[src/rtl/cpu_pkg.sv]
// -----------------------------------------------------------------------------
// cpu_pkg
// Shared definitions for the pipeline control logic.
//   - Opcode constants for the instructions that the hazard unit inspects.
//   - Hazard FSM state enumeration (also exported on hz_state for debug).
//   - pc_mode and mem_busy encodings.
//   - Small classification helpers used by the hazard controller.
// -----------------------------------------------------------------------------
package cpu_pkg;

  // Opcodes of interest. Everything else is treated as an ordinary ALU op.
  localparam logic [5:0] OP_JI  = 6'b000010;
  localparam logic [5:0] OP_JR  = 6'b000011;
  localparam logic [5:0] OP_BEQ = 6'b001000;
  localparam logic [5:0] OP_BNE = 6'b001001;
  localparam logic [5:0] OP_LD  = 6'b010000;
  localparam logic [5:0] OP_ST  = 6'b010001;

  // Hazard FSM states.
  typedef enum logic [2:0] {
    RUN      = 3'd0,
    LD_USE   = 3'd1,
    BR_WAIT  = 3'd2,
    MEM_WAIT = 3'd3,
    FLUSH    = 3'd4
  } hz_state_e;

  // Next-PC source selection.
  localparam logic [1:0] PC_SEQ    = 2'b00;  // PC+4
  localparam logic [1:0] PC_BRANCH = 2'b01;  // branch target
  localparam logic [1:0] PC_JI     = 2'b10;  // immediate jump
  localparam logic [1:0] PC_JR     = 2'b11;  // register jump

  // Memory-port owner.
  localparam logic [1:0] MEM_IDLE  = 2'b00;
  localparam logic [1:0] MEM_CPU   = 2'b01;
  localparam logic [1:0] MEM_SPART = 2'b10;
  localparam logic [1:0] MEM_AUDIO = 2'b11;

  function automatic logic is_branch(input logic [5:0] op);
    return (op == OP_BEQ) || (op == OP_BNE);
  endfunction

  function automatic logic is_mem_op(input logic [5:0] op);
    return (op == OP_LD) || (op == OP_ST);
  endfunction

  // The CPU only has to wait when a peripheral owns the memory port;
  // idle or CPU ownership both let a load/store proceed.
  function automatic logic mem_blocks_cpu(input logic [1:0] mb);
    return (mb == MEM_SPART) || (mb == MEM_AUDIO);
  endfunction

endpackage

[src/rtl/fwd_match.sv]
// -----------------------------------------------------------------------------
// fwd_match
// Forwarding source selection for one ID source operand.
// Picks the youngest (lowest index) downstream stage that writes the source
// register; register 0 is hard-wired and never forwarded.
//   src    : source register address of the ID instruction
//   stg_rd : destination register per downstream stage, index 0 = EX
//   stg_wr : register-write valid per downstream stage
//   sel    : 0 = register file, k = forward from stage k (1 = EX)
// -----------------------------------------------------------------------------
module fwd_match #(
  parameter int REG_AW     = 5,
  parameter int FWD_STAGES = 3,
  parameter int SEL_W      = 2
) (
  input  logic [REG_AW-1:0]            src,
  input  logic [FWD_STAGES*REG_AW-1:0] stg_rd,
  input  logic [FWD_STAGES-1:0]        stg_wr,
  output logic [SEL_W-1:0]             sel
);

  logic [FWD_STAGES-1:0] hit;

  for (genvar gi = 0; gi < FWD_STAGES; gi++) begin : g_stage
    assign hit[gi] = stg_wr[gi] && (src != '0) &&
                     (stg_rd[gi*REG_AW +: REG_AW] == src);
  end

  // Scan oldest to youngest so the youngest match is the one left standing.
  always_comb begin
    sel = '0;
    for (int k = FWD_STAGES - 1; k >= 0; k--) begin
      if (hit[k]) sel = SEL_W'(k + 1);
    end
  end

endmodule

[src/rtl/pipe_hazard_ctrl.sv]
// -----------------------------------------------------------------------------
// pipe_hazard_ctrl
// Hazard detection and forwarding control for a 5-stage pipeline.
//   clk, rst_n   : clock, synchronous active-low reset
//   id_opcode    : opcode of the instruction in ID
//   id_valid     : ID holds a real instruction
//   id_src       : NUM_SRC source register fields of the ID instruction
//   stg_rd       : destination register per downstream stage (index 0 = EX)
//   stg_wr       : register-write valid per downstream stage
//   ex_is_load   : EX stage holds a load
//   br_resolved  : branch outcome in EX valid this cycle
//   br_taken     : branch outcome (qualified by br_resolved)
//   mem_busy     : memory-port owner (idle / CPU / SPART / Audio)
//   stall        : hold PC and IF/ID
//   flush        : squash IF/ID and ID/EX
//   pc_mode      : next-PC source
//   fwd_sel      : per-source forwarding select (0 = regfile, k = stage k)
//   hz_state     : current FSM state, for debug
//
// A newly detected hazard raises stall combinationally in the cycle it is
// seen, so the offending instruction never leaves ID; the FSM then carries
// the stall for as long as the hazard lasts.
// -----------------------------------------------------------------------------
module pipe_hazard_ctrl
  import cpu_pkg::*;
#(
  parameter int REG_AW     = 5,
  parameter int NUM_SRC    = 2,
  parameter int FWD_STAGES = 3,
  parameter int BR_LAT     = 1
) (
  input  logic                                      clk,
  input  logic                                      rst_n,
  input  logic [5:0]                                id_opcode,
  input  logic                                      id_valid,
  input  logic [NUM_SRC*REG_AW-1:0]                 id_src,
  input  logic [FWD_STAGES*REG_AW-1:0]              stg_rd,
  input  logic [FWD_STAGES-1:0]                     stg_wr,
  input  logic                                      ex_is_load,
  input  logic                                      br_resolved,
  input  logic                                      br_taken,
  input  logic [1:0]                                mem_busy,
  output logic                                      stall,
  output logic                                      flush,
  output logic [1:0]                                pc_mode,
  output logic [NUM_SRC*$clog2(FWD_STAGES+1)-1:0]   fwd_sel,
  output logic [2:0]                                hz_state
);

  localparam int SEL_W = $clog2(FWD_STAGES + 1);
  localparam int CNT_W = 3;  // holds BR_LAT up to 4

  hz_state_e        state_reg, state_next;
  logic [CNT_W-1:0] br_cnt_reg, br_cnt_next;

  logic [NUM_SRC-1:0]       ld_src_hit;
  logic [NUM_SRC*SEL_W-1:0] fwd_raw;

  // ---------------------------------------------------------------------------
  // Per-source operand checks: load-use compare against EX and the
  // forwarding selector.
  // ---------------------------------------------------------------------------
  for (genvar gi = 0; gi < NUM_SRC; gi++) begin : g_src
    logic [REG_AW-1:0] src_addr;

    assign src_addr       = id_src[gi*REG_AW +: REG_AW];
    assign ld_src_hit[gi] = (src_addr != '0) &&
                            (src_addr == stg_rd[REG_AW-1:0]);

    fwd_match #(
      .REG_AW    (REG_AW),
      .FWD_STAGES(FWD_STAGES),
      .SEL_W     (SEL_W)
    ) u_fwd_match (
      .src   (src_addr),
      .stg_rd(stg_rd),
      .stg_wr(stg_wr),
      .sel   (fwd_raw[gi*SEL_W +: SEL_W])
    );
  end

  // ---------------------------------------------------------------------------
  // Hazard conditions seen in ID. All of them require a real instruction.
  // ---------------------------------------------------------------------------
  logic load_use;
  logic mem_hazard;
  logic new_branch;
  logic is_ji;
  logic is_jr;

  assign load_use   = id_valid && ex_is_load && stg_wr[0] && (|ld_src_hit);
  assign mem_hazard = id_valid && is_mem_op(id_opcode) && mem_blocks_cpu(mem_busy);
  assign new_branch = id_valid && is_branch(id_opcode);
  assign is_ji      = id_valid && (id_opcode == OP_JI);
  assign is_jr      = id_valid && (id_opcode == OP_JR);

  // ---------------------------------------------------------------------------
  // State register
  // ---------------------------------------------------------------------------
  always_ff @(posedge clk) begin
    if (!rst_n) begin
      state_reg  <= RUN;
      br_cnt_reg <= '0;
    end else begin
      state_reg  <= state_next;
      br_cnt_reg <= br_cnt_next;
    end
  end

  // ---------------------------------------------------------------------------
  // Next state and raw outputs
  // ---------------------------------------------------------------------------
  logic       stall_c;
  logic       flush_c;
  logic [1:0] pc_c;

  always_comb begin
    state_next  = state_reg;
    br_cnt_next = br_cnt_reg;
    stall_c     = 1'b0;
    flush_c     = 1'b0;
    pc_c        = PC_SEQ;

    case (state_reg)
      // LD_USE is the one-cycle shadow after a load-use stall: the load has
      // moved past EX, so the same EX contents must not re-trigger the stall.
      // Other hazards of the (still waiting) ID instruction are still caught
      // here so that e.g. a branch fed by a load cannot slip through.
      RUN, LD_USE: begin
        state_next = RUN;
        if (mem_hazard) begin
          state_next = MEM_WAIT;
          stall_c    = 1'b1;
        end else if (load_use && (state_reg == RUN)) begin
          state_next = LD_USE;
          stall_c    = 1'b1;
        end else if (new_branch) begin
          state_next  = BR_WAIT;
          stall_c     = 1'b1;
          br_cnt_next = CNT_W'(BR_LAT);
        end else if (is_ji) begin
          flush_c = 1'b1;
          pc_c    = PC_JI;
        end else if (is_jr) begin
          flush_c = 1'b1;
          pc_c    = PC_JR;
        end
      end

      // The counter tracks the nominal resolution latency; a late outcome
      // simply keeps us here with the counter parked at zero.
      BR_WAIT: begin
        if (br_resolved) begin
          br_cnt_next = '0;
          if (br_taken) begin
            state_next = FLUSH;
            pc_c       = PC_BRANCH;
          end else begin
            state_next = RUN;
          end
        end else begin
          stall_c = 1'b1;
          if (br_cnt_reg != '0) br_cnt_next = br_cnt_reg - CNT_W'(1);
        end
      end

      MEM_WAIT: begin
        if (mem_blocks_cpu(mem_busy)) begin
          stall_c = 1'b1;
        end else begin
          state_next = RUN;
        end
      end

      FLUSH: begin
        flush_c    = 1'b1;
        state_next = RUN;
      end

      default: begin
        state_next  = RUN;
        br_cnt_next = '0;
      end
    endcase
  end

  // ---------------------------------------------------------------------------
  // Outputs. While reset is applied nothing is requested from the pipeline,
  // so a pending branch or memory wait is abandoned without a flush.
  // ---------------------------------------------------------------------------
  assign stall    = rst_n && stall_c;
  assign flush    = rst_n && flush_c;
  assign pc_mode  = rst_n ? pc_c : PC_SEQ;
  assign fwd_sel  = (rst_n && !stall_c) ? fwd_raw : '0;
  assign hz_state = state_reg;

endmodule

[config.mk]
export PLATFORM = asap7
export DESIGN_NAME = pipe_hazard_ctrl
export DESIGN_NICKNAME = d
export VERILOG_FILES = /design/src/rtl/cpu_pkg.sv /design/src/rtl/fwd_match.sv /design/src/rtl/pipe_hazard_ctrl.sv
export SDC_FILE = /design/constraint.sdc
export NUM_CORES = 1
export LEC_CHECK = 0
export BUFFER_PORTS_ARGS = -buffer_cell BUFx4_ASAP7_75t_R
export CAP_MARGIN = 25
export CORE_MARGIN = 1
export CORE_UTILIZATION = 45
export CORNER = WC
export DETAILED_ROUTE_END_ITERATION = 8
export PLACE_DENSITY_LB_ADDON = 0.15
export SETUP_SLACK_MARGIN = 15.0
export SLEW_MARGIN = 20
export SYNTH_ARGS = -nofsm -noshare
export SYNTH_HDL_FRONTEND = slang
export SYNTH_SLANG_ARGS = --single-unit
[constraint.sdc]
# times in ps, capacitances in fF
create_clock -name clk -period 460 [get_ports clk]
set_input_delay 69 -clock clk [delete_from_list [all_inputs] [get_ports clk]]
set_output_delay 69 -clock clk [all_outputs]
set_load 1 [all_outputs]
Word-level counts from Yosys, hierarchy flattened
Index checks and enable logic that the tools add are counted.

storage, ports and cells
  bits of input ports = 42
  word-level logic and storage cells = 94
  register bits = 3
  output and inout port bits = 11

operators by class
  multiplexer cells = 35
  reduce and logical (&&, ||, !) cells = 36
  equal/unequal tests = 22

operators with widths
  operator            count
  $eq 5x5->1          8
  $mux 2              15
  $logic_and 1x1->1   26
  $eq 6x2->1 const B  2
  $eq 6x4->1 const B  2
  $eq 6x5->1 const B  2
  $mux 1              12
  $reduce_bool 5->1   2
  $mux 3              3
  $pmux 3 s3          1
  $eq 3x2->1 const B  2
  $eq 2x2->1 const B  2
  $mux 4              1
  $ne 2x2->1 const B  2
  $pmux 2 s2          1
  $reduce_or 2->1     2
  $eq 3x1->1 const B  1
  $eq 3x3->1 const B  1
  $logic_not 3->1     1
  $logic_or 1x1->1    3
  $pmux 1 s3          1
  $pmux 1 s2          1
  $reduce_and 2->1    1
  $logic_not 1->1     1

Logic depth before layout (Yosys ltp)
Gate-level depths: netlist of the first run.

  word-level depth = 11
  gate-level depth with buffers = 6
  gate-level depth less buffers = 5

Hierarchy
From an unflattened synthesis of the first run, not the netlist that was laid out.

second synthesis, totals
  cell total of the unflattened synthesis = 135
  area, all modules = 15.980 um2

by module, submodules not included
  module            area an instance (um2)  sequential area each (um2)  instances  cells an instance
  pipe_hazard_ctrl  8.894                   0.875                       1          77
  fwd_match         3.543                   0.000                       2          29

Worst setup path before layout of the first run
Ideal clock, no wire load.

  path kind = register to output
  from = reg state_reg[1], in the netlist hz_state[1]
  to = out fwd_sel[0]
  stages on the path, launching flop included = 6
  data arrival time = 375.6 ps
  setup slack = 15.4 ps
  buffers on the path = 1
  required time = 391.0 ps
  cells stage by stage = DFFHQNx1 > AND2x2 > AND5x1 > AOI211x1 > OA211x2 > BUFx6f

between the ends
  word-level cells in the longest chain between the ends = 8
  elaborated cells on any way between the ends = 12
  classes of those cells = eq/ne: 3; mux: 4; reduce/logical: 5

ends and longest elaborated chain
  element                 RTL line                 RTL
  start, declared         pipe_hazard_ctrl.sv:53   hz_state_e state_reg, state_next;
  start signal, assigned  pipe_hazard_ctrl.sv:105  state_reg <= state_next;
  $logic_not 3->1         -
  $logic_and 1x1->1       pipe_hazard_ctrl.sv:134  end else if (load_use && (state_reg == RUN)) begin
  $mux 1                  pipe_hazard_ctrl.sv:134
  $mux 1                  pipe_hazard_ctrl.sv:131  if (mem_hazard) begin
  $pmux 1 s3 (*)          pipe_hazard_ctrl.sv:124  case (state_reg)
  $logic_not 1->1 (*)     pipe_hazard_ctrl.sv:194  assign fwd_sel = (rst_n && !stall_c) ? fwd_raw : '0;
  $logic_and 1x1->1 (*)   pipe_hazard_ctrl.sv:194
  $mux 4 (*)              pipe_hazard_ctrl.sv:194
  end, declared           pipe_hazard_ctrl.sv:46   output logic [NUM_SRC*$clog2(FWD_STAGES+1)-1:0] fwd_sel,

Every way passes the cells marked *; elsewhere a longest branch is shown, timed or not.

Worst setup path after layout of the first run
  from = in id_src[5]
  to = out pc_mode[0]

between the ends
  word-level cells in the longest chain between the ends = 9
  elaborated cells on any way between the ends = 10
  classes of those cells = eq/ne: 1; mux: 4; reduce/logical: 5

ends and longest elaborated chain
  element                                                 RTL line                                        RTL
  start, declared                                         pipe_hazard_ctrl.sv:36                          input logic [NUM_SRC*REG_AW-1:0] id_src,
  $eq 5x5->1 / $reduce_bool 5->1 (equally long branches)  pipe_hazard_ctrl.sv:68, pipe_hazard_ctrl.sv:67
  $logic_and 1x1->1 (*)                                   pipe_hazard_ctrl.sv:67                          assign ld_src_hit[gi] = (src_addr != '0) &&
  $reduce_or 2->1 (*)                                     pipe_hazard_ctrl.sv:91                          assign load_use = id_valid && ex_is_load && stg_wr[0] && (|ld_src_hit);
  $logic_and 1x1->1 (*)                                   pipe_hazard_ctrl.sv:91
  $logic_and 1x1->1 (*)                                   pipe_hazard_ctrl.sv:134
  $mux 2 (*)                                              pipe_hazard_ctrl.sv:134
  $mux 2 (*)                                              pipe_hazard_ctrl.sv:131
  $pmux 2 s2 (*)                                          pipe_hazard_ctrl.sv:124
  $mux 2 (*)                                              pipe_hazard_ctrl.sv:193                         assign pc_mode = rst_n ? pc_c : PC_SEQ;
  end, declared                                           pipe_hazard_ctrl.sv:45                          output logic [1:0] pc_mode,

Marked as above.

==> PnR_summary.wiki, run 1 <==
{| class="wikitable"
! Metric !! Value
|-
| CTS root buffer || BUFx2_ASAP7_75t_R
|-
| Number of placed instances with taps included || 210
|-
| Floorplan die height || 7.34 microns
|-
| Iteration count of the initial detailed-routing pass || 2
|-
| Violations in the final reports || negative setup slack
|-
| First DRT Iteration DRCs || 19
|-
| Overall routing resource usage || 0.0851
|-
| Clock-pin slew on the worst setup and hold paths || about 13 ps
|-
| Worst-Skew Late Latency || 49 ps
|-
| Count of placed standard cells in the final layout, fillers left out || about 220
|-
| Worst-case register-to-register setup slack || roughly 160 ps
|-
| Post-synthesis register bit count || 3
|-
| Maximum clock skew at final layout || roughly 2.0 ps
|-
| Dominant combinational cell family by area after synthesis || XOR/XNOR gates
|-
| Detail Route M3 WL || ~180 microns
|-
| Max clock buf depth || 2
|-
| Complex-gate fraction of the synthesized area || 0.173
|-
| Sequential cell area || ~0.87 sq um
|-
| HPWL reported at the end of detailed placement || between 200 and 300 microns
|-
| Max reg flops || 3
|-
| # nets final || between 200 and 250
|-
| R2R depth || 5
|-
| Worst R2R Start || hz_state[0]$_SDFFE_PN0P_
|-
| Largest net degree at the start of global routing || 11
|-
| Clock sink total || 3
|-
| Worst slew margin || 0.713
|-
| Post-synth net total || around 150
|-
| Yosys cell types || 28
|-
| Clock buffers created by TritonCTS || 3
|-
| Sequential element share of the synthesized area || 0.0683
|-
| Yosys warnings || 1
|-
| Final number of setup-violating endpoints || 5
|-
| Simple-gate portion of the synthesized area || 0.309
|-
| Minimum setup slack in the final design || -4.55 ps
|-
| Initial core utilization || 0.472
|-
| Gate count after technology mapping || around 100
|-
| Post-detailed-route wirelength per cell || between 1.5 and 2 microns
|-
| Period minus WS final || roughly 460 ps
|-
| Most common cell after layout, fill and taps aside || BUFx4_ASAP7_75t_R
|-
| Arrival time at the worst endpoint || roughly 400 ps
|-
| Startpoint of the worst setup timing path || id_src[5]
|-
| Die X-Extent || around 7.3 microns
|-
| Cell Area, Placed || between 20 and 25 sq um
|-
| Routability-driven placement congestion ratio || roughly 0.47
|-
| Hold Slack || between 60 and 70 ps
|-
| Routed length on M2 || 113 microns
|-
| Fillers || 142
|-
| Pwr dens || roughly 2100 mW/mm^2
|-
| Highest clock rate || about 2.2 GHz
|-
| Top library cells by usage in the layout, fill and taps aside || BUFx4_ASAP7_75t_R, XNOR2x2_ASAP7_75t_R, BUFx2_ASAP7_75t_R
|-
| Area occupied by multi-input gates || ~11 sq um
|-
| Floorplan core area || about 27 sq um
|-
| Status || complete, but fails checks
|-
| Arithmetic-cell share of the synthesized area counting full adders, half adders and majority gates || 0
|-
| Clock tree from TritonCTS || done
|-
| Routed vias/inst || ~6
|-
| Share of the clock period used by the worst path || 1.01
|-
| Remaining number of nets flagged by the antenna check after routing || 0
|-
| Path class of the lowest-slack min-delay path || in -> reg
|-
| Wire length of the first global-routing pass || roughly 600 microns
|-
| Worst EP required || slightly below 400 ps
|-
| Worst Setup Slack post-DPL || -30.2 ps
|-
| Parity-gate share of the synthesized area counting xor and xnor cells || 0.375
|-
| Synthesized area || 12.8 sq um
|-
| Max Slew Vio Count || 0
|-
| Worst IR Drop VDD || 1.05 mV
|-
| Worst Path Max Fanout || 4
|-
| Leak Pwr || around 0.33 uW
|-
| Destination of the worst register-to-register timing path || hz_state[0]$_SDFFE_PN0P_
|-
| Share of final-layout standard cells stronger than drive strength 1 || 0.721
|-
| CTS HTree Levels || 1
|-
| Wire length reported by the detailed router || roughly 370 microns
|-
| Count of maximum capacitance violations || 0
|-
| Power consumption || approximately 46 uW
|-
| CP endpoint || pc_mode[0]
|-
| Die area || roughly 54 sq um
|-
| Worst Path Class, Setup || in -> out
|-
| IO Pins || 53
|-
| Area growth, synth to finish || 72.8%
|-
| Final hold violation count || 0
|-
| Final global-route overflow total || 0
|-
| M4 wire len || ~43 microns
|-
| Number of vias after detailed routing || around 1400
|-
| Post-Layout Inst Area || between 20 and 25 sq um
|-
| Port Buffers || 51
|-
| Category of the worst setup path capture point || output port
|-
| Antenna cell count || 0
|-
| Total number of placement rows || 19
|-
| Mean post-synth cell area || 0.123 sq um
|-
| Drc violations || 0
|-
| Kind of start point of the critical path || primary input
|-
| Least-Margin Pin Slew || between 90 and 100 ps
|-
| RSZ-0062 raised after global routing || yes
|-
| Via count of the first global-routing pass || around 1400
|}
## routing by layer
layer,track usage,up-vias,share of wire
M1,-,536,-
M2,0.169,691,0.31
M3,0.175,105,0.50
M4,0.0370,29,0.12
M5,0.0346,0,0.071
M6,0,0,0
M7,0,-,0
## how the worst min path moves through the flow
stage                                to  cells past startpoint  slack, ps         from
2_1_floorplan  hz_state[2]$_SDFFE_PN0P_                      1         75  br_resolved
3_3_place_gp   hz_state[2]$_SDFFE_PN0P_                      2        117     br_taken
3_5_place_dp   hz_state[2]$_SDFFE_PN0P_                      2        117     br_taken
4_1_cts        hz_state[2]$_SDFFE_PN0P_                      2         65     br_taken
5_1_grt        hz_state[2]$_SDFFE_PN0P_                      2         64     br_taken
6_report       hz_state[2]$_SDFFE_PN0P_                      2         67     br_taken
## critical path: stages
cell and delay, ps:
BUFx12f_ASAP7_75t_R 21, OR5x1_ASAP7_75t_R 84, AND3x2_ASAP7_75t_R 38, AO22x2_ASAP7_75t_R 43
BUFx3_ASAP7_75t_R 30, AOI211x1_ASAP7_75t_R 38, AO21x2_ASAP7_75t_R 47, BUFx6f_ASAP7_75t_R 24
## kinds of logic (layout without fill, tap and decap cells)
family,after synthesis,after routing
buffers and inverters,12,91
DFF,3,3
and+or+nand+nor,41,41
xor gates and xnor gates,30,30
AOI/OAI and AO/OA,18,18
## Yosys cell counts
master	number	area, sq um
AOI21x1_ASAP7_75t_R	2	0.233
AO221x1_ASAP7_75t_R	1	0.146
AND3x2_ASAP7_75t_R	1	0.102
OA21x2_ASAP7_75t_R	1	0.102
INVx1_ASAP7_75t_R	7	0.306
OR5x1_ASAP7_75t_R	3	0.350
AO21x2_ASAP7_75t_R	1	0.102
AND5x1_ASAP7_75t_R	3	0.350
NOR3x1_ASAP7_75t_R	1	0.160
NAND2x1_ASAP7_75t_R	7	0.612
AND3x1_ASAP7_75t_R	9	0.787
AND2x2_ASAP7_75t_R	3	0.262
AO22x2_ASAP7_75t_R	1	0.146
XNOR2x2_ASAP7_75t_R	30	4.81
DFFHQNx1_ASAP7_75t_R	3	0.875
AND4x2_ASAP7_75t_R	1	0.117
OA211x2_ASAP7_75t_R	6	0.700
NOR2x1_ASAP7_75t_R	4	0.350
OR3x1_ASAP7_75t_R	2	0.175
AO32x1_ASAP7_75t_R	1	0.117
AOI211x1_ASAP7_75t_R	2	0.350
BUFx6f_ASAP7_75t_R	4	0.583
AND4x1_ASAP7_75t_R	5	0.510
AO21x1_ASAP7_75t_R	2	0.175
AO33x2_ASAP7_75t_R	1	0.146
OR2x2_ASAP7_75t_R	1	0.0875
INVx2_ASAP7_75t_R	1	0.0583
OR4x1_ASAP7_75t_R	1	0.102
## where the power goes
| part | switching, uW | internal [uW] | total [uW] |
|---|---|---|---|
| Combinational | 9.63 | 20.3 | 30.3 |
| Clock | 2.84 | 6.74 | 9.58 |
| Sequential | 0.0489 | 6.26 | 6.32 |
| Total | 12.5 | 33.3 | 46.2 |
## layout make-up
type	instances	share of cell area
inverter	8	0.0171
tap	38	0.0500
multi-input combinational	89	0.507
sequential	3	0.0395
clock buffer	4	0.0132
timing repair buffer	79	0.373
## repair_timing
item | in CTS | in global routing
hold buffers | 0 | 0
setup buffers | 4 | 3
endpoints found under the setup margin | 7 | 7
pin swaps | 13 | 15
gates resized for setup | 32 | 4
## metrics by stage
| stage | util | TNS, ps |
|---|---|---|
| after floorplan | - | 0 |
| after global placement | 0.741 | -116 |
| after detailed placement | 0.741 | -143 |
| after CTS | 0.801 | 0 |
| after global routing | 0.816 | -47.6 |
| final | 0.816 | -7.53 |
No activity file was read; power rests on OpenSTA's default activity.
==> run 2: changes to the inputs <==
- MAX_ROUTING_LAYER: default -> M5
==> run 2 against run 1 <==
The run still ends with negative setup slack unresolved. Register-to-register slack hardly changed. Clock power increased by 0.5%. Worst setup slack better by 4.1 ps. Flip-flop and latch count unchanged. Cell count did not move. Global-route usage increased by 2.6 points. Non-clock buffer count did not move. First-iteration DRC count shrank 37%. Power grew 1.0%. Largest cell class unchanged.
==> PnR_summary.wiki, run 2 (synthesis results as in run 1) <==
{| class="wikitable"
! Metric !! Value
|-
| Initial core utilization || 0.472 (unchanged)
|-
| Total of hold buffers inserted after clock tree synthesis || 0 (unchanged)
|-
| Internal power component || 33.6 uW (+1.1%)
|-
| Highest clock rate || 2.17 GHz (+0.88%)
|-
| Clock-pin slew on the worst setup and hold paths || 13 ps (about the same)
|-
| Max Slew Vio Count || 0 (unchanged)
|-
| CTS root buffer || BUFx2_ASAP7_75t_R
|-
| Final number of setup-violating endpoints || 2 (-3)
|-
| Kind of start point of the critical path || primary input
|-
| First DRT Iteration DRCs || 12 (-7)
|-
| Routability-driven placement congestion ratio || 0.531 (+12%)
|-
| Count of maximum capacitance violations || 0 (unchanged)
|-
| Path class of the lowest-slack min-delay path || in -> reg
|-
| Final global-route overflow total || 0 (unchanged)
|-
| Worst-Skew Late Latency || 49 ps (about the same)
|-
| Port Buffers || 51 (unchanged)
|-
| Share of final-layout standard cells stronger than drive strength 1 || 0.721 (unchanged)
|-
| Number of vias after detailed routing || 1336 (-1.8%)
|-
| Worst IR Drop VDD || 1.04 mV (-1.2%)
|-
| Least-Margin Pin Slew || 92.1 ps (+0.191 ps)
|-
| Category of the worst setup path capture point || output port
|-
| CTS HTree Levels || 1 (unchanged)
|-
| Remaining number of nets flagged by the antenna check after routing || 0 (unchanged)
|-
| Antenna cell count || 0 (unchanged)
|-
| Worst-case register-to-register setup slack || 158 ps (about the same)
|-
| Highest-delay cell along the critical path || OR5x1_ASAP7_75t_R
|-
| Pwr dens || 2090 mW/mm^2 (+0.21%)
|-
| Die X-Extent || 7.34 microns (unchanged)
|-
| Drc violations || 0 (unchanged)
|-
| Clock sink total || 3 (unchanged)
|-
| Period minus WS final || 460 ps (-4.06 ps)
|-
| Category of cells accounting for the largest share of critical-path delay || compound AO/OA/AOI/OAI gates
|-
| Violations in the final reports || negative setup slack
|-
| Fillers || 138 (-2.8%)
|-
| Worst Path Class, Setup || in -> out
|-
| Largest net degree at the start of global routing || 11 (unchanged)
|-
| Worst slew margin || 0.712 (about the same)
|-
| RSZ-0062 raised after global routing || yes
|-
| Maximum clock skew at final layout || 2.02 ps (-0.0129 ps)
|-
| Top library cells by usage in the layout, fill and taps aside || BUFx4_ASAP7_75t_R, XNOR2x2_ASAP7_75t_R, BUFx2_ASAP7_75t_R
|-
| Most common cell after layout, fill and taps aside || BUFx4_ASAP7_75t_R
|-
| Clock tree from TritonCTS || done
|-
| Post-detailed-route wirelength per cell || 1.67 microns (+0.54%)
|-
| Arrival time at the worst endpoint || 391 ps (-4 ps)
|-
| Worst Setup Slack post-DPL || -30.3 ps (-0.0352 ps)
|-
| Net switching power figure || 12.6 uW (+0.87%)
|-
| Sw Ratio || 0.271 (-0.000366)
|-
| Floorplan core area || 27.1 sq um (unchanged)
|-
| Clock buffers created by TritonCTS || 3 (unchanged)
|-
| IO Pins || 53 (unchanged)
|-
| Status || complete, but fails checks
|-
| Total number of placement rows || 19 (unchanged)
|-
| Wire length reported by the detailed router || 370 microns (+0.54%)
|-
| Clock network fraction of total power || 0.207 (about the same)
|-
| Power consumption || 46.6 uW (+1.0%)
|-
| Worst Path Max Fanout || 5 (+1)
|-
| Area growth, synth to finish || 74.2%
|-
| Wire length of the first global-routing pass || 594 microns (+0.51%)
|-
| HPWL reported at the end of detailed placement || 294 microns (unchanged)
|-
| Register share of total power || 0.135 (-0.002)
|-
| Die area || 53.8 sq um (unchanged)
|-
| Share of the clock period used by the worst path || 1.00 (-0.00882)
|-
| Via count of the first global-routing pass || 1420 (-0.98%)
|-
| Floorplan die height || 7.34 microns (unchanged)
|-
| Worst EP required || 391 ps (about the same)
|-
| Ordered cell list for the critical path || BUFx12f, OR5x1, AND3x2, AO22x2, AOI211x1, OA211x2, BUFx6f
|-
| Minimum setup slack in the final design || -0.488 ps (+4.06 ps)
|-
| Delay of the slowest cell on the worst path || 84 ps (about the same)
|-
| # nets final || 226 (unchanged)
|-
| Setup TNS after final layout || -0.771 ps (+6.76 ps)
|-
| Max clock buf depth || 2 (unchanged)
|-
| Leak Pwr || 0.339 uW (+1.4%)
|-
| Max reg flops || 3 (unchanged)
|-
| WP buf/inv || 2 (-1)
|-
| Routed vias/inst || 6.05 (-1.8%)
|-
| Combinational Power Share || 0.658 (+0.002)
|-
| Overall routing resource usage || 0.111 (+0.0256)
|-
| Iteration count of the initial detailed-routing pass || 2 (unchanged)
|-
| Final hold violation count || 0 (unchanged)
|}
[run 2: path summary, 6_finish.rpt]
check	to	startpoint	depth (start not counted)
worst max register to register	hz_state[0]$_SDFFE_PN0P_	hz_state[0]$_SDFFE_PN0P_	5
worst min-delay path	hz_state[2]$_SDFFE_PN0P_	br_taken	2
worst max-delay path	fwd_sel[3]	id_src[8]	7
worst min register to register	hz_state[0]$_SDFFE_PN0P_	hz_state[1]$_SDFFE_PN0P_	3
[run 2: routing by layer]
| layer | routed length, microns | share of wire | vias to the layer above | global-route usage |
|---|---|---|---|---|
| M6 | 0 | 0 | 0 | - |
| M5 | 22 | 0.059 | 0 | 0.0313 |
| M1 | - | - | 536 | - |
| M2 | 123 | 0.33 | 668 | 0.173 |
| M7 | 0 | 0 | - | - |
| M3 | 185 | 0.50 | 103 | 0.178 |
| M4 | 39 | 0.11 | 29 | 0.0298 |
[run 2: layout make-up]
cell class | count | area, sq um | area share
repair buffers | 79 | 8.44 | 0.378
multi-input cells | 89 | 11.2 | 0.503
flip-flops and latches | 3 | 0.875 | 0.0392
well taps | 38 | 1.11 | 0.0496
clock buffers | 4 | 0.292 | 0.0131
inverters | 8 | 0.379 | 0.0170
[run 2: metrics by stage]
stage / utilization / instance area (sq um) / hold WS [ps] / cells
floorplan: - / 12.8 / 74.9 / 104
global placement: 0.741 / 20.1 / 117 / 210
detailed placement: 0.741 / 20.1 / 117 / 210
CTS: 0.801 / 21.7 / 64.8 / 218
global route: 0.822 / 22.3 / 63.1 / 221
finish: 0.822 / 22.3 / 65.0 / 221
[run 2: power by group through the flow]
stage | clock network [uW] | registers, uW | logic, uW
floorplan | 0 | 6.48 | 14.4
global placement | 0 | 6.45 | 27.4
detailed placement | 0 | 6.45 | 27.7
CTS | 9.64 | 6.31 | 29.5
global route | 9.99 | 6.32 | 31.7
finish | 9.63 | 6.32 | 30.7
[run 2: repair_timing]
action,4_1_cts,5_1_grt
endpoints found under the setup margin,7,7
pin swaps,13,17
gates resized for setup,32,7
setup buffers,4,3
==> run 3: changes to the inputs <==
- SETUP_SLACK_MARGIN: 15.0 -> 50.0
==> run 3 against run 2 <==
The flow still finishes with violations (negative setup slack). Clock skew shrank 0.19 ps. Critical path depth is the same. Hold slack got worse by 1.2 ps. Maximum frequency barely moved. Clock power grew 2.3%. Worst setup slack better by 0.062 ps. Power decreased by 0.11%. Highest routed layer unchanged. Via count rose by 1.7%. Sequential power barely moved. Critical endpoint is now fwd_sel[0]. First-iteration DRC count rose by 110%.
==> PnR_summary.wiki, run 3 (synthesis results as in run 1) <==
{| class="wikitable"
! Metric !! Value
|-
| Final number of setup-violating endpoints || 2 (unchanged)
|-
| Top library cells by usage in the layout, fill and taps aside || BUFx4_ASAP7_75t_R, XNOR2x2_ASAP7_75t_R, BUFx2_ASAP7_75t_R
|-
| Port Buffers || 51 (unchanged)
|-
| Share of final-layout standard cells stronger than drive strength 1 || 0.720 (-0.00153)
|-
| Wire length of the first global-routing pass || 607 microns (+2.2%)
|-
| Post-detailed-route wirelength per cell || 1.67 microns (-0.36%)
|-
| Setup TNS after final layout || -0.701 ps (+0.0703 ps)
|-
| Drc violations || 0 (unchanged)
|-
| Status || complete, but fails checks
|-
| Floorplan die height || 7.34 microns (unchanged)
|-
| Worst slew margin || 0.715 (+0.00246)
|-
| Overall routing resource usage || 0.116 (+0.00511)
|-
| Violations in the final reports || negative setup slack
|-
| RSZ-0062 raised after global routing || yes
|-
| IO Pins || 53 (unchanged)
|-
| Clock buffers created by TritonCTS || 3 (unchanged)
|-
| Worst Path Class, Setup || in -> out
|-
| Worst EP required || 391 ps (about the same)
|-
| Category of the worst setup path capture point || output port
|-
| Path class of the lowest-slack min-delay path || in -> reg
|-
| Arrival time at the worst endpoint || 391 ps (about the same)
|-
| Destination of the worst register-to-register timing path || hz_state[2]$_SDFFE_PN0P_
|-
| R2R depth || 5 (unchanged)
|-
| First DRT Iteration DRCs || 25 (+13)
|-
| Share of the clock period used by the worst path || 1.00 (about the same)
|-
| Floorplan core area || 27.1 sq um (unchanged)
|-
| Clock sink total || 3 (unchanged)
|-
| Leak Pwr || 0.347 uW (+2.2%)
|-
| Max reg flops || 3 (unchanged)
|-
| Worst Setup Slack post-DPL || -26.2 ps (+4.09 ps)
|-
| Count of maximum capacitance violations || 0 (unchanged)
|-
| Least-Margin Pin Slew || 91.3 ps (-0.787 ps)
|-
| Util after Layout || 0.822 (unchanged)
|-
| Depth of the worst hold-timing path || 2 (unchanged)
|-
| CTS root buffer || BUFx2_ASAP7_75t_R
|-
| Number of vias after detailed routing || 1359 (+1.7%)
|-
| Cell Area, Placed || 20.4 sq um (+1.3%)
|-
| Total number of placement rows || 19 (unchanged)
|-
| Most common cell after layout, fill and taps aside || BUFx4_ASAP7_75t_R
|-
| Clock-pin slew on the worst setup and hold paths || 14 ps (about the same)
|-
| Worst IR Drop VDD || 1.03 mV (-0.98%)
|-
| HPWL reported at the end of detailed placement || 305 microns (+4.0%)
|-
| Area growth, synth to finish || 74.2% (unchanged)
|-
| Die X-Extent || 7.34 microns (unchanged)
|-
| Initial core utilization || 0.472 (unchanged)
|-
| Max Slew Vio Count || 0 (unchanged)
|-
| Startpoint of the worst setup timing path || id_src[6]
|-
| Antenna cell count || 0 (unchanged)
|-
| Remaining number of nets flagged by the antenna check after routing || 0 (unchanged)
|-
| Worst R2R Start || hz_state[1]$_SDFFE_PN0P_
|-
| Via count of the first global-routing pass || 1403 (-1.2%)
|-
| Wire length reported by the detailed router || 367 microns (-0.81%)
|-
| Max clock buf depth || 2 (unchanged)
|-
| Worst Path Max Fanout || 5 (unchanged)
|-
| Worst-Skew Late Latency || 50 ps (about the same)
|-
| Period minus WS final || 460 ps (-0.0619 ps)
|-
| Final hold violation count || 0 (unchanged)
|-
| Kind of start point of the critical path || primary input
|-
| Post-Layout Inst Area || 22.3 sq um (unchanged)
|-
| Iteration count of the initial detailed-routing pass || 2 (unchanged)
|-
| # nets final || 225 (-0.44%)
|-
| Routability-driven placement congestion ratio || 0.526 (-0.98%)
|-
| Pwr dens || 2090 mW/mm^2 (-0.11%)
|-
| Routed vias/inst || 6.18 (+2.2%)
|-
| Highest clock rate || 2.17 GHz (about the same)
|-
| Die area || 53.8 sq um (unchanged)
|-
| Minimum setup slack in the final design || -0.426 ps (+0.0619 ps)
|-
| Final global-route overflow total || 0 (unchanged)
|-
| Worst-case register-to-register setup slack || 183 ps (+24 ps)
|-
| CTS HTree Levels || 1 (unchanged)
|-
| Largest net degree at the start of global routing || 11 (unchanged)
|-
| CP endpoint || fwd_sel[0]
|-
| Maximum clock skew at final layout || 1.83 ps (-0.192 ps)
|-
| Clock tree from TritonCTS || done
|}
run 3: cell types whose count changed in the layout (fill, tap and decap cells not counted), sizes merged:
cell,delta
BUF,-1
run 3: critical path, stage by stage:
cell and delay [ps]:
BUFx12f_ASAP7_75t_R 20, OR5x1_ASAP7_75t_R 84, AND3x2_ASAP7_75t_R 37, AO22x2_ASAP7_75t_R 44, AOI211x1_ASAP7_75t_R 51, OA211x2_ASAP7_75t_R 61, BUFx6f_ASAP7_75t_R 25
run 3: worst min-delay path by stage:
stage / from / end / slack [ps]
final: br_taken / hz_state[2]$_SDFFE_PN0P_ / 64
after global routing: br_taken / hz_state[2]$_SDFFE_PN0P_ / 62
after CTS: br_taken / hz_state[2]$_SDFFE_PN0P_ / 62
after detailed placement: br_taken / hz_state[2]$_SDFFE_PN0P_ / 116
after global placement: br_taken / hz_state[2]$_SDFFE_PN0P_ / 117
after floorplan: br_resolved / hz_state[2]$_SDFFE_PN0P_ / 75
run 3: metrics by stage:
stage               power [uW]  hold WS (ps)  instances
finish                    46.6          63.8        220
global route              48.0          62.1        220
CTS                       46.0          62.3        217
detailed placement        34.5           116        210
global placement          34.2           117        210
floorplan                 21.0          74.9        104
run 3: area by class of cell:
type / instances / area, sq um
fill: 134 / 4.83
inverter: 8 / 0.394
sequential: 3 / 0.875
clock buffer: 4 / 0.292
timing repair buffer: 78 / 8.43
multi-input combinational: 89 / 11.2
tap: 38 / 1.11
run 3: power by group:
part	leakage [uW]	switching [uW]	internal (uW)
combinational	0.335	9.61	20.5
sequential	0.00755	0.0445	6.26
clock	0.00377	3.11	6.74
run 3: what timing repair did:
item / in CTS / in global routing
endpoints found under the setup margin: 8 / 8
pin swaps: 15 / 13
hold buffers: 0 / 0
gates resized for setup: 35 / 5
setup buffers: 3 / 3
run 3: metal layers:
layer | share of wire | up-vias | GRT usage | wire (microns)
M7 | 0 | - | - | 0
M6 | 0 | 0 | - | 0
M5 | 0.082 | 0 | 0.0403 | 30
M4 | 0.087 | 34 | 0.0242 | 32
M3 | 0.48 | 105 | 0.187 | 177
M2 | 0.35 | 686 | 0.181 | 127
M1 | - | 534 | - | -
